### config.mk
export PLATFORM = ihp-sg13g2
export DESIGN_NAME = dram_arbiter
export DESIGN_NICKNAME = d
export VERILOG_FILES = /design/src/rtl/dram_arbiter_pkg.sv /design/src/rtl/dram_rd_return.sv /design/src/rtl/dram_arbiter.sv
export SDC_FILE = /design/constraint.sdc
export NUM_CORES = 1
export LEC_CHECK = 0
export BUFFER_PORTS_ARGS = -buffer_cell sg13g2_buf_2
export CAP_MARGIN = 20
export CORE_MARGIN = 20
export CORE_UTILIZATION = 47
export DETAILED_ROUTE_END_ITERATION = 6
export GPL_TIMING_DRIVEN = 1
export PLACE_DENSITY = 0.87
export RECOVER_POWER = 25
export SETUP_SLACK_MARGIN = 0.3
export SLEW_MARGIN = 5
export SYNTH_ARGS = -nofsm -noshare
export SYNTH_HDL_FRONTEND = slang
export SYNTH_SLANG_ARGS = --single-unit
### constraint.sdc
create_clock -name clk -period 1.77 [get_ports clk]
set_input_delay 0.531 -clock clk [delete_from_list [all_inputs] [get_ports clk]]
set_output_delay 0.531 -clock clk [all_outputs]
set_load 0.005 [all_outputs]
### src/rtl/dram_arbiter_pkg.sv
// ---------------------------------------------------------------------------
// dram_arbiter_pkg
// Shared definitions for the data-RAM arbiter and its read-return block.
//   - arb_state_t   : arbitration FSM state (ARB = normal priority, LOCK = D burst)
//   - PORT_C/PORT_D : port index used to route read data back to its owner
//   - MODE_*        : access size encoding shared by the MEM stage and the RAM
//   - arb_status_t  : observability bundle (FSM state and counters)
// ---------------------------------------------------------------------------
package dram_arbiter_pkg;

    typedef enum logic {
        ARB  = 1'b0,
        LOCK = 1'b1
    } arb_state_t;

    localparam logic PORT_C = 1'b0;
    localparam logic PORT_D = 1'b1;

    localparam logic [1:0] MODE_BYTE = 2'b00;
    localparam logic [1:0] MODE_HALF = 2'b01;
    localparam logic [1:0] MODE_WORD = 2'b10;

    // Counters are zero-extended into fixed 8-bit fields so the status
    // bundle has one shape regardless of parameterisation.
    typedef struct packed {
        arb_state_t  state;
        logic [7:0]  starve_cnt;
        logic [7:0]  burst_cnt;
    } arb_status_t;

endpackage

### src/rtl/dram_rd_return.sv
// ---------------------------------------------------------------------------
// dram_rd_return
// Captures RAM read data in the access cycle and returns it to the port that
// won the read, with a single-cycle rvalid in the following cycle.
//   i_clk, i_rst   : clock, synchronous active-high reset
//   i_rd_fire      : a read was granted this cycle
//   i_rd_port      : winner index of that read (PORT_C / PORT_D)
//   i_ram_dout     : RAM read data, valid in the access cycle
//   o_c_rvalid/o_c_rdata : port C read return
//   o_d_rvalid/o_d_rdata : port D read return
// ---------------------------------------------------------------------------
module dram_rd_return
    import dram_arbiter_pkg::*;
#(
    parameter int DATA_W = 32
) (
    input  logic              i_clk,
    input  logic              i_rst,
    input  logic              i_rd_fire,
    input  logic              i_rd_port,
    input  logic [DATA_W-1:0] i_ram_dout,
    output logic              o_c_rvalid,
    output logic [DATA_W-1:0] o_c_rdata,
    output logic              o_d_rvalid,
    output logic [DATA_W-1:0] o_d_rdata
);

    logic              r_pending;
    logic              r_port;
    logic [DATA_W-1:0] r_c_rdata;
    logic [DATA_W-1:0] r_d_rdata;

    always_ff @(posedge i_clk) begin
        if (i_rst) begin
            r_pending <= 1'b0;
            r_port    <= PORT_C;
            r_c_rdata <= '0;
            r_d_rdata <= '0;
        end else begin
            r_pending <= i_rd_fire;
            if (i_rd_fire) begin
                r_port <= i_rd_port;
                if (i_rd_port == PORT_C) begin
                    r_c_rdata <= i_ram_dout;
                end else begin
                    r_d_rdata <= i_ram_dout;
                end
            end
        end
    end

    // A reset arriving while a read is in flight drops its rvalid at once,
    // not only after the reset edge.
    assign o_c_rvalid = r_pending & ~i_rst & (r_port == PORT_C);
    assign o_d_rvalid = r_pending & ~i_rst & (r_port == PORT_D);
    assign o_c_rdata  = r_c_rdata;
    assign o_d_rdata  = r_d_rdata;

endmodule

### src/rtl/dram_arbiter.sv
// ---------------------------------------------------------------------------
// dram_arbiter
// Shares the single-ported data RAM between the CPU MEM stage (port C) and
// the debug/loader port (port D). C has priority; D is force-granted after
// STARVE_MAX consecutive denied cycles and may hold the RAM for up to
// BURST_MAX cycles while dbg_lock is high.
//
// Handshake (both ports): a requester raises *_req with *_we/addr/din/mode
// stable and keeps them stable until *_gnt is seen high in the same cycle;
// *_gnt high means the access is performed in that cycle. A read's data is
// returned on *_rdata with *_rvalid high for exactly the following cycle.
//
// Ports
//   clk, rst                        : clock, synchronous active-high reset
//   cpu_req/we/addr/din/mode        : port C request
//   cpu_gnt, cpu_rvalid, cpu_rdata  : port C grant and read return
//   dbg_req/we/addr/din/mode        : port D request
//   dbg_lock                        : D asks to keep ownership next cycle
//   dbg_gnt, dbg_rvalid, dbg_rdata  : port D grant and read return
//   ram_addr/din/mode/we/sel/re     : RAM control, driven by the winner
//   ram_dout                        : RAM read data (combinational)
//   o_arb_status                    : FSM state and counters for observation
// ---------------------------------------------------------------------------
module dram_arbiter
    import dram_arbiter_pkg::*;
#(
    parameter int ADDR_W     = 12,
    parameter int DATA_W     = 32,
    parameter int STARVE_MAX = 4,
    parameter int BURST_MAX  = 8
) (
    input  logic              clk,
    input  logic              rst,
    input  logic              cpu_req,
    input  logic              cpu_we,
    input  logic [ADDR_W-1:0] cpu_addr,
    input  logic [DATA_W-1:0] cpu_din,
    input  logic [1:0]        cpu_mode,
    output logic              cpu_gnt,
    output logic              cpu_rvalid,
    output logic [DATA_W-1:0] cpu_rdata,
    input  logic              dbg_req,
    input  logic              dbg_we,
    input  logic [ADDR_W-1:0] dbg_addr,
    input  logic [DATA_W-1:0] dbg_din,
    input  logic [1:0]        dbg_mode,
    input  logic              dbg_lock,
    output logic              dbg_gnt,
    output logic              dbg_rvalid,
    output logic [DATA_W-1:0] dbg_rdata,
    output logic [ADDR_W-1:0] ram_addr,
    output logic [DATA_W-1:0] ram_din,
    output logic [1:0]        ram_mode,
    output logic              ram_we,
    output logic              ram_sel,
    output logic              ram_re,
    input  logic [DATA_W-1:0] ram_dout,
    output arb_status_t       o_arb_status
);

    localparam int STARVE_W = $clog2(STARVE_MAX + 1);
    localparam int BURST_W  = $clog2(BURST_MAX + 1);

    arb_state_t          r_state;
    logic [STARVE_W-1:0] r_starve_cnt;
    logic [BURST_W-1:0]  r_burst_cnt;

    logic w_force_d;
    logic w_gnt_c;
    logic w_gnt_d;
    logic w_rd_fire;
    logic w_rd_port;

    // ---------------------------------------------------------------
    // Grant logic: combinational, same-cycle, one-hot or idle.
    // ---------------------------------------------------------------
    always_comb begin
        w_force_d = dbg_req && (r_starve_cnt == STARVE_W'(STARVE_MAX));
        w_gnt_c   = 1'b0;
        w_gnt_d   = 1'b0;
        if (!rst) begin
            case (r_state)
                ARB: begin
                    if (w_force_d) begin
                        w_gnt_d = 1'b1;
                    end else if (cpu_req) begin
                        w_gnt_c = 1'b1;
                    end else if (dbg_req) begin
                        w_gnt_d = 1'b1;
                    end
                end
                LOCK: begin
                    w_gnt_d = dbg_req;
                end
                default: begin
                    w_gnt_c = 1'b0;
                    w_gnt_d = 1'b0;
                end
            endcase
        end
    end

    // ---------------------------------------------------------------
    // RAM-side mux: everything forced to zero when nobody is granted.
    // ---------------------------------------------------------------
    always_comb begin
        ram_addr = '0;
        ram_din  = '0;
        ram_mode = 2'b00;
        ram_we   = 1'b0;
        if (w_gnt_c) begin
            ram_addr = cpu_addr;
            ram_din  = cpu_din;
            ram_mode = cpu_mode;
            ram_we   = cpu_we;
        end else if (w_gnt_d) begin
            ram_addr = dbg_addr;
            ram_din  = dbg_din;
            ram_mode = dbg_mode;
            ram_we   = dbg_we;
        end
    end

    assign ram_sel   = w_gnt_c | w_gnt_d;
    assign ram_re    = ram_sel & ~ram_we;
    assign cpu_gnt   = w_gnt_c;
    assign dbg_gnt   = w_gnt_d;
    assign w_rd_fire = ram_re;
    assign w_rd_port = w_gnt_d ? PORT_D : PORT_C;

    // ---------------------------------------------------------------
    // Arbitration FSM and its counters.
    // ---------------------------------------------------------------
    always_ff @(posedge clk) begin
        if (rst) begin
            r_state      <= ARB;
            r_starve_cnt <= '0;
            r_burst_cnt  <= '0;
        end else begin
            if (!dbg_req || w_gnt_d) begin
                r_starve_cnt <= '0;
            end else if (r_starve_cnt != STARVE_W'(STARVE_MAX)) begin
                r_starve_cnt <= r_starve_cnt + 1'b1;
            end

            case (r_state)
                ARB: begin
                    if (w_gnt_d && dbg_lock) begin
                        r_state     <= LOCK;
                        r_burst_cnt <= BURST_W'(1);
                    end else begin
                        r_burst_cnt <= '0;
                    end
                end
                LOCK: begin
                    // Leaving LOCK always lands in ARB, where C (if waiting)
                    // wins because D's grant cleared the starvation count.
                    if (!dbg_lock || !dbg_req ||
                        r_burst_cnt == BURST_W'(BURST_MAX - 1)) begin
                        r_state     <= ARB;
                        r_burst_cnt <= '0;
                    end else begin
                        r_burst_cnt <= r_burst_cnt + 1'b1;
                    end
                end
                default: begin
                    r_state     <= ARB;
                    r_burst_cnt <= '0;
                end
            endcase
        end
    end

    always_comb begin
        o_arb_status            = '0;
        o_arb_status.state      = r_state;
        o_arb_status.starve_cnt = 8'(r_starve_cnt);
        o_arb_status.burst_cnt  = 8'(r_burst_cnt);
    end

    dram_rd_return #(
        .DATA_W (DATA_W)
    ) u_rd_return (
        .i_clk      (clk),
        .i_rst      (rst),
        .i_rd_fire  (w_rd_fire),
        .i_rd_port  (w_rd_port),
        .i_ram_dout (ram_dout),
        .o_c_rvalid (cpu_rvalid),
        .o_c_rdata  (cpu_rdata),
        .o_d_rvalid (dbg_rvalid),
        .o_d_rdata  (dbg_rdata)
    );

endmodule

Yosys cells after proc, flatten, opt, wreduce, memory -nomap -nowiden
Index checks and enable logic that the tools add are counted.
- register bits: 74
- input bits: 131
- output and inout bits: 134
- logic and storage cells: 56
- add/subtract/negate cells: 2
- equality and inequality tests: 3
- muxes and demuxes: 24
- bitwise gates (word level): 10
- reduce and logical (&&, ||, !) cells: 10
- operators by type and width (cell ; number):
    two-way mux 32 bit ; 2
    two-way mux 12 bit ; 2
    two-way mux 1 bit ; 14
    one-hot mux 4 bit (2 select lines) ; 1
    NOT 1 bit ; 5
    adder 4 x 1 -> 4 bit (second input constant) ; 1
    bitwise AND 1 bit ; 4
    == test 4 x 3 -> 1 bit (second input constant) ; 1
    two-way mux 2 bit ; 2
    two-way mux 4 bit ; 1
    one-hot mux 1 bit (2 select lines) ; 2
    AND reduction 2 bit ; 2
    adder 3 x 1 -> 3 bit (second input constant) ; 1
    == test 3 bit (second input constant) ; 1
    logical OR 1 bit ; 3
    != test 3 bit (second input constant) ; 1
    logical AND 1 bit ; 2
    logical NOT 1 bit ; 2
    OR reduction 2 bit ; 1
    bitwise OR 1 bit ; 1

Logic depth before layout (Yosys ltp)
Gate-level depths: netlist of run 1.
- depth in word-level cells: 10
- depth in mapped cells: 7
- gate-level depth less buffers: 4

Cells and area by module
From an unflattened synthesis of run 1, not the netlist that was laid out.
- cell total of the unflattened synthesis: 472
- area total of the unflattened synthesis: 8037.8 um2
- by module, submodules not included (module ; instances ; cells each ; area each (um2) ; sequential area each (um2)):
    dram_rd_return ; 1 ; 253 ; 5726.2 ; 3233.3
    dram_arbiter ; 1 ; 219 ; 2311.5 ; 391.9

Least setup slack after synthesis of run 1
OpenSTA, ideal clock, no wires.
- path kind: in2out
- start: input port dbg_req
- end: output port ram_re
- arrival time: 1.127 ns
- slack: 0.112 ns
- cell stages on the path: 7
- path buffers: 3
- cell sequence: buf_8 -> nor2b_2 -> a21oi_1 -> buf_2 -> buf_2 -> nand2b_1 -> a21oi_1
- longest elaborated chain between the ends: 9
- elaborated cells between the ends (all ways): 14
- classes of those cells: 10 x mux; 3 x bitwise; 1 x reduce/logical
- RTL lines (element ; RTL line ; RTL):
    start: declaration ; dram_arbiter.sv:42 ; input logic dbg_req,
    two-way mux 1 bit ; dram_arbiter.sv:88 ; end else if (dbg_req) begin
    two-way mux 1 bit ; dram_arbiter.sv:86 ; end else if (cpu_req) begin
    two-way mux 1 bit ; dram_arbiter.sv:84 ; if (w_force_d) begin
    one-hot mux 1 bit (2 select lines) ; dram_arbiter.sv:82 ; case (r_state)
    two-way mux 1 bit ; dram_arbiter.sv:81 ; if (!rst) begin
    two-way mux 1 bit ; dram_arbiter.sv:116 ; end else if (w_gnt_d) begin
    two-way mux 1 bit ; dram_arbiter.sv:111 ; if (w_gnt_c) begin
    NOT 1 bit ; dram_arbiter.sv:125 ; assign ram_re = ram_sel & ~ram_we;
    bitwise AND 1 bit (*) ; dram_arbiter.sv:125 ;
    end: declaration ; dram_arbiter.sv:56 ; output logic ram_re,
Every way passes the cells marked *; elsewhere a longest branch is shown, timed or not.

Worst setup path in the final report of run 1
- start: register r_starve_cnt[1]
- end: output port ram_addr[5]
- longest elaborated chain between the ends: 7
- elaborated cells between the ends (all ways): 10
- classes of those cells: 1 x eq/ne; 8 x mux; 1 x reduce/logical
- RTL lines (element ; RTL line ; RTL):
    start: declaration ; dram_arbiter.sv:65 ; logic [STARVE_W-1:0] r_starve_cnt;
    start signal: assignment ; dram_arbiter.sv:143 ; r_starve_cnt <= r_starve_cnt + 1'b1;
    == test 3 bit (*) ; dram_arbiter.sv:78 ; w_force_d = dbg_req && (r_starve_cnt == STARVE_W'(STARVE_MAX));
    logical AND 1 bit (*) ; dram_arbiter.sv:78 ;
    two-way mux 1 bit ; dram_arbiter.sv:84 ;
    one-hot mux 1 bit (2 select lines) ; dram_arbiter.sv:82 ;
    two-way mux 1 bit ; dram_arbiter.sv:81 ;
    two-way mux 12 bit ; dram_arbiter.sv:116 ;
    two-way mux 12 bit (*) ; dram_arbiter.sv:111 ;
    end: declaration ; dram_arbiter.sv:51 ; output logic [ADDR_W-1:0] ram_addr,
Marks and branches as above.

==> run metrics, run 1 <==
slowest stage delay, CP=~190 ps; Routed Antenna Nets=0; DRC=0; CP Class=register to output port; Routed WL=around 26,000 um; Seq cells post-synth=74; most frequent cell on the critical path=buf_2; H-tree depth=4; GRT Metal4 Usage=less than 1%; pin count of the biggest net entering global routing=17; post-layout util=~76%; Rel. slew slack=between 90 and 100%; Initial DRC Count=between 200 and 300; worst setup margin=-118.8 ps; fillers=693; Avg Inst Size Synth=around 15 um^2; die area=just under 30,000 um^2; MaxCap Viol Count=0; ratio of cells with drive above 1 in the final layout=a little over a third; Post-DP HPWL=between 20,000 and 25,000 um; sequential share of the synthesized area=45.30%; failing checks=max-fanout violations, negative setup slack; post-synthesis simple-gate area fraction=between 20% and 30%; Yosys top cell area share=between 40% and 50%; status=finished, violations left; GRT Metal2 Usage=about a third; Multi-input gate area=between 3000 and 4000 um^2; GRT overflow=0; n_diodes=0; Main synth FF type=dfrbpq_1; GRT Overall Usage=about an eighth; Max Clock Freq=~530 MHz; die width=around 170 um; Reg2Reg Launch Point=r_starve_cnt[1]; Slowest-stage cell, CP=dfrbpq_2; Reg area=approximately 3600 um^2; Sw Pwr=~0.00080 W; FF-to-FF setup slack=around 360 ps; CTS root buf=buf_4; endpoints failing setup=49; crit-path max FO=8; period utilisation layout=106.7%; RSZ-0062 raised after global routing=true; Worst-Margin Slew=around 190 ps; Post-Syn Area=about 8000 um^2; clock skew=approximately 7.1 ps; Final min period=about 1900 ps; Yosys cell types=26; CP Data Required Time=between 1000 and 1500 ps; hold path start=r_burst_cnt[3]; busiest grt layer=Metal2; antenna violations before repair=0; routed wl Metal3=roughly 10,000 um; worst reg2reg path depth=10; Int Pwr=roughly 0.0034 W; Combinational Power Share=approximately 16%; DR WL Metal4=approximately 1600 um; clock power share=between 20% and 30%; main combinational cell family by area after synthesis=simple AND/OR/NAND/NOR gates; Worst Path Arrival=around 1400 ps; end of the worst hold path=r_burst_cnt[3]; Final Max Slew Viols=0; multiplexer area fraction after synthesis=about 7.3%; cell taking the most area after synthesis=dfrbpq_1; Hold Vio Cnt, Final=0; Area contributors post-synth=dfrbpq_1 (45%), a21oi_1 (9.7%), nor2b_1 (7.6%); Core Area=around 16,000 um^2; CTS buffer count=17; Metal2 Wirelength=14,510 um; Sw Share=about a fifth; first-pass iteration count of the detailed router=5; dpl ws=-216.6 ps; Clock Sinks=74; Clock Latency Late Sink=340 ps; initial core utilization=49.32%; Hold Crit Class=register to register; via count=approximately 5,200; setup TNS=-3262 ps; Min-Delay Path Depth=2; PortBufs=~260; Lkg Pwr=350.3 nW; Area Overhead vs Synth=54.11%; worst r2r dst=u_rd_return.o_c_rdata[23]; Pwr Total=0.004182 W; I/O pin count=~270; vias in the first global route=roughly 5,000; Cells after Synth=520; chip height=roughly 170 um; first-pass GRT wire length=about 38,000 um; XOR/XNOR share of the synthesized area=0.5441%; crit path capture type=output port; power per cell area=approximately 340 nW/um^2; GPL Wtd Cong=between 0.5 and 0.6; routed len/inst=about 28 um; Reg power frac=a little under three fifths; max-fanout violation count=1; CTS tree=built; Max VDD drop=4.760 mV; # nets final=between 1,000 and 1,500; startpoint types=register; YS warnings=1; post-synthesis compound-gate area fraction=between 10% and 20%; Metal3 usage=16.00%; Core Rows=33; crit path cell chain=nand2b_1, o21ai_1, buf_2, buf_8, buf_16, nand3_1, a21oi_1, buf_2; Reg clk slew, reported paths=approximately 40 ps; Max clock buf depth=2; Via density=between 5 and 6; n_taps=0
-- stage by stage --
stage	hold WS, ps	instances	cell area, um^2
2_1_floorplan	272.7	601	8822
3_3_place_gp	279.5	893	11270
3_5_place_dp	286.5	894	11280
4_1_cts	295.5	932	12150
5_1_grt	311.5	936	12330
6_report	297.4	936	12330
-- how the worst max path moves through the flow --
stage	from	to	slack, ps	cells past startpoint
after floorplan	cpu_req	ram_din[0]	160	6
after global placement	cpu_req	ram_addr[11]	-70	8
after detailed placement	cpu_req	ram_addr[1]	-220	9
after CTS	r_starve_cnt[1]	ram_din[18]	-90	8
after global routing	r_starve_cnt[1]	ram_addr[9]	-200	8
final	r_starve_cnt[1]	ram_addr[5]	-120	8
-- what timing repair did --
action / in CTS / in global routing
gates resized for setup: 37 / 23
setup endpoints to repair: 60 / 58
hold buffers: 0 / 0
pin swaps: 74 / 16
setup buffers: 15 / 4
-- layout make-up --
| cell class | count | share of cell area (%) |
|---|---|---|
| Inverter | 5 | 0.2207 |
| Multi-Input combinational cell | 375 | 31.08 |
| Clock inverter | 6 | 0.2648 |
| Clock buffer | 17 | 3.177 |
| Timing Repair Buffer | 376 | 30.92 |
| Tie cell | 83 | 4.884 |
| Sequential cell | 74 | 29.45 |
-- synth_stat cells (2+ instances only) --
cell type,number
a21oi_1,86
buf_1,42
buf_2,15
buf_4,2
buf_8,5
dfrbpq_1,74
inv_1,5
mux2_1,32
nand2_1,49
nand2b_1,3
nand3_1,49
nand3b_1,33
nor2_1,6
nor2b_1,67
nor2b_2,2
nor3_1,3
o21ai_1,36
xnor2_1,3
-- power groups by stage --
stage	sequential, W	combinational [W]	clock (W)
after floorplan	0.00238	0.000299	0
after global placement	0.00238	0.000547	0
after detailed placement	0.00239	0.000567	0
after CTS	0.00236	0.000619	0.00117
after global routing	0.00236	0.000705	0.00125
final	0.00236	0.000654	0.00117
-- flip-flops by register name (all words and copies together) (netlist names) --
name                   flops
u_rd_return.r_port         1
u_rd_return.o_c_rdata     32
r_starve_cnt               3
r_state                    1
r_burst_cnt                4
u_rd_return.o_d_rdata     32
u_rd_return.r_pending      1
-- worst max-delay path: cells and delay by family (launching register included) --
family          cells  cell delay (ps)
buf+inv             4              410
simple gates        2              170
flops               1              190
compound gates      2              240
-- routing by layer --
metal	share of wire (%)	up-vias
Metal5	0	-
Metal4	6.2	0
Metal3	39	205
Metal2	55	2378
Metal1	-	2571
-- cell families after synthesis --
kind of cell              count (synthesis)
muxes                                    32
AOI/OAI and AO/OA                       124
other                                     2
xor gates and xnor gates                  3
and+or+nand+nor                         216
buffers and inverters                    69
DFF                                      74
-- layout by cell type (no fill, tap or decap), drive strengths merged, types with 9 or more instances in the layout --
master	Yosys	layout
tiehi	1	74
o21ai	36	36
nand3	49	49
buf	64	393
tielo	1	9
nand3b	33	33
a21oi	86	86
dfrbpq	74	74
inv	5	11
mux2	32	32
nand2	49	49
nor2b	69	69
No activity file was read; power rests on OpenSTA's default activity.
==> run 2, diff against run 1 <==
- ABC_AREA: not set -> 1
- CORE_UTILIZATION: 47 -> 48
- PLACE_DENSITY: 0.87 -> 0.88
==> run 2 against run 1 <==
  * The run still ends with max-fanout violations, negative setup slack unresolved
  * Final area increased by 2.5%
  * Largest cell class is now buffers
  * Wire length decreased by 0.67%
  * Worst setup slack got worse by 63 ps
  * Synthesized cell count increased by 23%
  * Critical endpoint is now r_starve_cnt[1]
  * Synthesized area increased by 2.4%
==> run metrics, run 2 <==
commonest non-fill, non-tap cell in the layout=buf_2; YS warnings=1 (unchanged); Yosys cell types=27 (+3.8%); crit path cell chain=nor2_2, nand2_2, buf_1, buf_1, buf_1, buf_1, buf_1, buf_1, buf_1, buf_1, buf_1, buf_1, buf_1, buf_1, buf_1, buf_1, buf_2, buf_2, buf_2, buf_2, buf_2, nand3_1, nor3_2; DRC=0 (unchanged); die width=170.7 um (+0.11%); Seq cells post-synth=74 (unchanged); Area Overhead vs Synth=54.21% (about the same); Core Area=16,230 um^2 (unchanged); Final min period=1952 ps (+62.79 ps); cell taking the most area after synthesis=dfrbpq_1; Yosys top cell area share=44.22% (-1.1 points); failing checks=max-fanout violations, negative setup slack; ratio of cells with drive above 1 in the final layout=34.30% (-2.3 points); post-route cell area=12,640 um^2 (+2.5%); WP buf/inv=19 (+15); CTS tree=built; startpoint types=register; Clock Latency Late Sink=330 ps (about the same); final std cells w/o fill=1,067 (+14%); Via density=4.932 (-10%); Reg power frac=56.4% (about the same); CTS root buf=buf_4; Rel. slew slack=92.15% (-0.26 points); n_taps=0 (unchanged); top-count cell post-synth=inv_1; Avg Inst Size Synth=12.87 um^2 (-16%); cts hold-fix bufs=0 (unchanged); Area after DPL=11,530 um^2 (+2.2%); die area=29,130 um^2 (+0.22%); Hold Crit Class=register to register; clock power share=26.9% (-1.0 points); most frequent cell on the critical path=buf_1; Metal3 usage=19.35% (+3.3 points); power per cell area=339.3 nW/um^2 (about the same); Max VDD drop=9.050 mV (+90%); GRT Metal2 Usage=28.78% (-4.3 points); Max clock buf depth=2 (unchanged); Clock Sinks=74 (unchanged); MaxCap Viol Count=0 (unchanged); Lkg Pwr=328.5 nW (-6.2%); H-tree depth=4 (unchanged); GPL Wtd Cong=0.6740 (+20%); Slowest-stage cell, CP=dfrbpq_2; first-pass iteration count of the detailed router=4 (-1); PortBufs=255 (unchanged); Final Max Slew Viols=0 (unchanged); DR WL Metal4=1231 um (-25%); dpl ws=-60.57 ps (+156.0 ps); GRT overflow=0 (unchanged); clock skew=6.438 ps (-0.6133 ps); endpoints failing setup=101 (+110%); Initial DRC Count=295 (+2.4%); most frequent cells in the layout=buf_2 (242), inv_1 (154), nand2_1 (125); pin count of the biggest net entering global routing=17 (unchanged); crit-path max FO=3 (-5); Hold Vio Cnt, Final=0 (unchanged); busiest grt layer=Metal2; vias in the first global route=5,324 (+4.3%); Post-DP HPWL=20,310 um (-5.3%); Metal2 Wirelength=12,790 um (-12%); CP Class=register to register; Synth top cells by count=inv_1 (151), nand2_1 (148), dfrbpq_1 (74); sequential share of the synthesized area=44.22% (-1.1 points); Worst-Margin Slew=196.9 ps (+6.511 ps); GRT Metal4 Usage=0.5055% (-0.32 points); Crit path max-delay family=buffers and inverters; Area contributors post-synth=dfrbpq_1 (44%), nand2_1 (13%), inv_1 (10%); Post-Syn Area=8197 um^2 (+2.4%); placed instance count=1,001 (+12%); Routed Antenna Nets=0 (unchanged); # nets final=1,194 (+12%); slowest stage delay, CP=200 ps (about the same); Main synth FF type=dfrbpq_1; GRT Overall Usage=11.88% (-0.060 points); Routed WL=26,080 um (-0.67%); Sw Pwr=0.0008518 W (+6.5%); post-layout util=77.90% (+1.9 points); antenna violations before repair=0 (unchanged); CP Data Required Time=1970 ps (+730 ps); n_diodes=0 (unchanged); CTS buffer count=17 (unchanged); status=finished, violations left; period utilisation layout=110.3% (+3.5 points); routed wl Metal3=12,060 um (+19%); initial core utilization=50.52% (+1.2 points); Reg clk slew, reported paths=30 ps (about the same); crit path capture type=register; I/O pin count=265 (unchanged); worst setup margin=-181.6 ps (-62.79 ps); Combinational Power Share=16.8% (+1.2 points); Core Rows=33 (unchanged); Int Pwr=0.003437 W (+1.6%); Worst Path Arrival=2150 ps (+790 ps); chip height=170.7 um (+0.11%); routed len/inst=24.45 um (-13%); RSZ-0062 raised after global routing=true; Sw Share=19.86% (+0.73 points); via count=5,262 (+2.1%); first-pass GRT wire length=37,920 um (-0.23%); max-fanout violation count=1 (unchanged); Max Clock Freq=512.4 MHz (-3.2%); Cells after Synth=637 (+23%)
[run 2: cell count changes in the layout (fill, tap and decap cells not counted), sizes merged, moves of 2 or more]
cell / before / now
nor3: 3 / 6
nor2b: 69 / 36
a21oi: 86 / 33
mux2: 32 / 0
xnor2: 3 / 0
nand2: 49 / 150
nand4: 0 / 33
nand3: 49 / 37
nand3b: 33 / 1
o21ai: 36 / 48
nand2b: 3 / 1
inv: 11 / 158
buf: 393 / 397
[run 2: power by group through the flow]
stage	Clock, W	Sequential (W)	Combinational (W)
finish	0.00115	0.00242	0.000719
detailed placement	0	0.00244	0.000643
floorplan	0	0.00244	0.000337
global route	0.00123	0.00242	0.000791
global placement	0	0.00243	0.000630
CTS	0.00117	0.00242	0.000691
[run 2: area by class of cell]
cell class / count / area, um^2
multi-input combinational: 355 / 3288
clock inverter: 6 / 32.66
tie: 83 / 602.4
clock buffer: 17 / 391.9
timing repair buffer: 380 / 3843
fill: 712 / 3585
sequential: 74 / 3631
inverter: 152 / 852.8
[run 2: repair_timing]
action                                 CTS  global route
endpoints found under the hold margin    0             0
setup endpoints to repair               52           122
resized for setup                       40            22
setup buffers                           34             9
pin swaps                                7             9
[run 2: path summary, 6_finish.rpt]
path	from	endpoint	slack [ps]	cells past startpoint
worst max-delay path	r_starve_cnt[1]	r_starve_cnt[1]	-180	23
worst min-delay path	u_rd_return.o_d_rdata[7]	u_rd_return.o_d_rdata[7]	290	2
worst max register to register	r_starve_cnt[1]	r_starve_cnt[1]	-180	23
worst min register to register	u_rd_return.o_d_rdata[7]	u_rd_return.o_d_rdata[7]	290	2
[run 2: through the flow]
stage | hold WS (ps) | TNS, ps | total power [W]
2_1_floorplan | 276.8 | 0 | 0.002773
3_3_place_gp | 281.7 | -1124 | 0.003064
3_5_place_dp | 282.3 | -1585 | 0.003082
4_1_cts | 293.2 | 0 | 0.004275
5_1_grt | 307.3 | -20830 | 0.004443
6_report | 291.9 | -7245 | 0.004289
[run 2: worst min-delay path, stage by stage, from the launching register on]
cell,delay (ps)
dfrbpq_1,170
inv_1,30
a21oi_1,50
[run 2: layer usage]
| metal | vias up | part of all wire (%) |
|---|---|---|
| Metal1 | 2767 | - |
| Metal3 | 192 | 46 |
| Metal4 | 0 | 4.7 |
| Metal5 | - | 0 |
| Metal2 | 2303 | 49 |
[run 2: cells by family after synthesis]
group                     after synthesis  synth area share, %
and+or+nand+nor                       273                27.87
buffers and inverters                 206                16.60
xor gates and xnor gates                1               0.1771
other                                   2               0.1771
AOI/OAI and AO/OA                      81                10.96
DFF                                    74                44.22
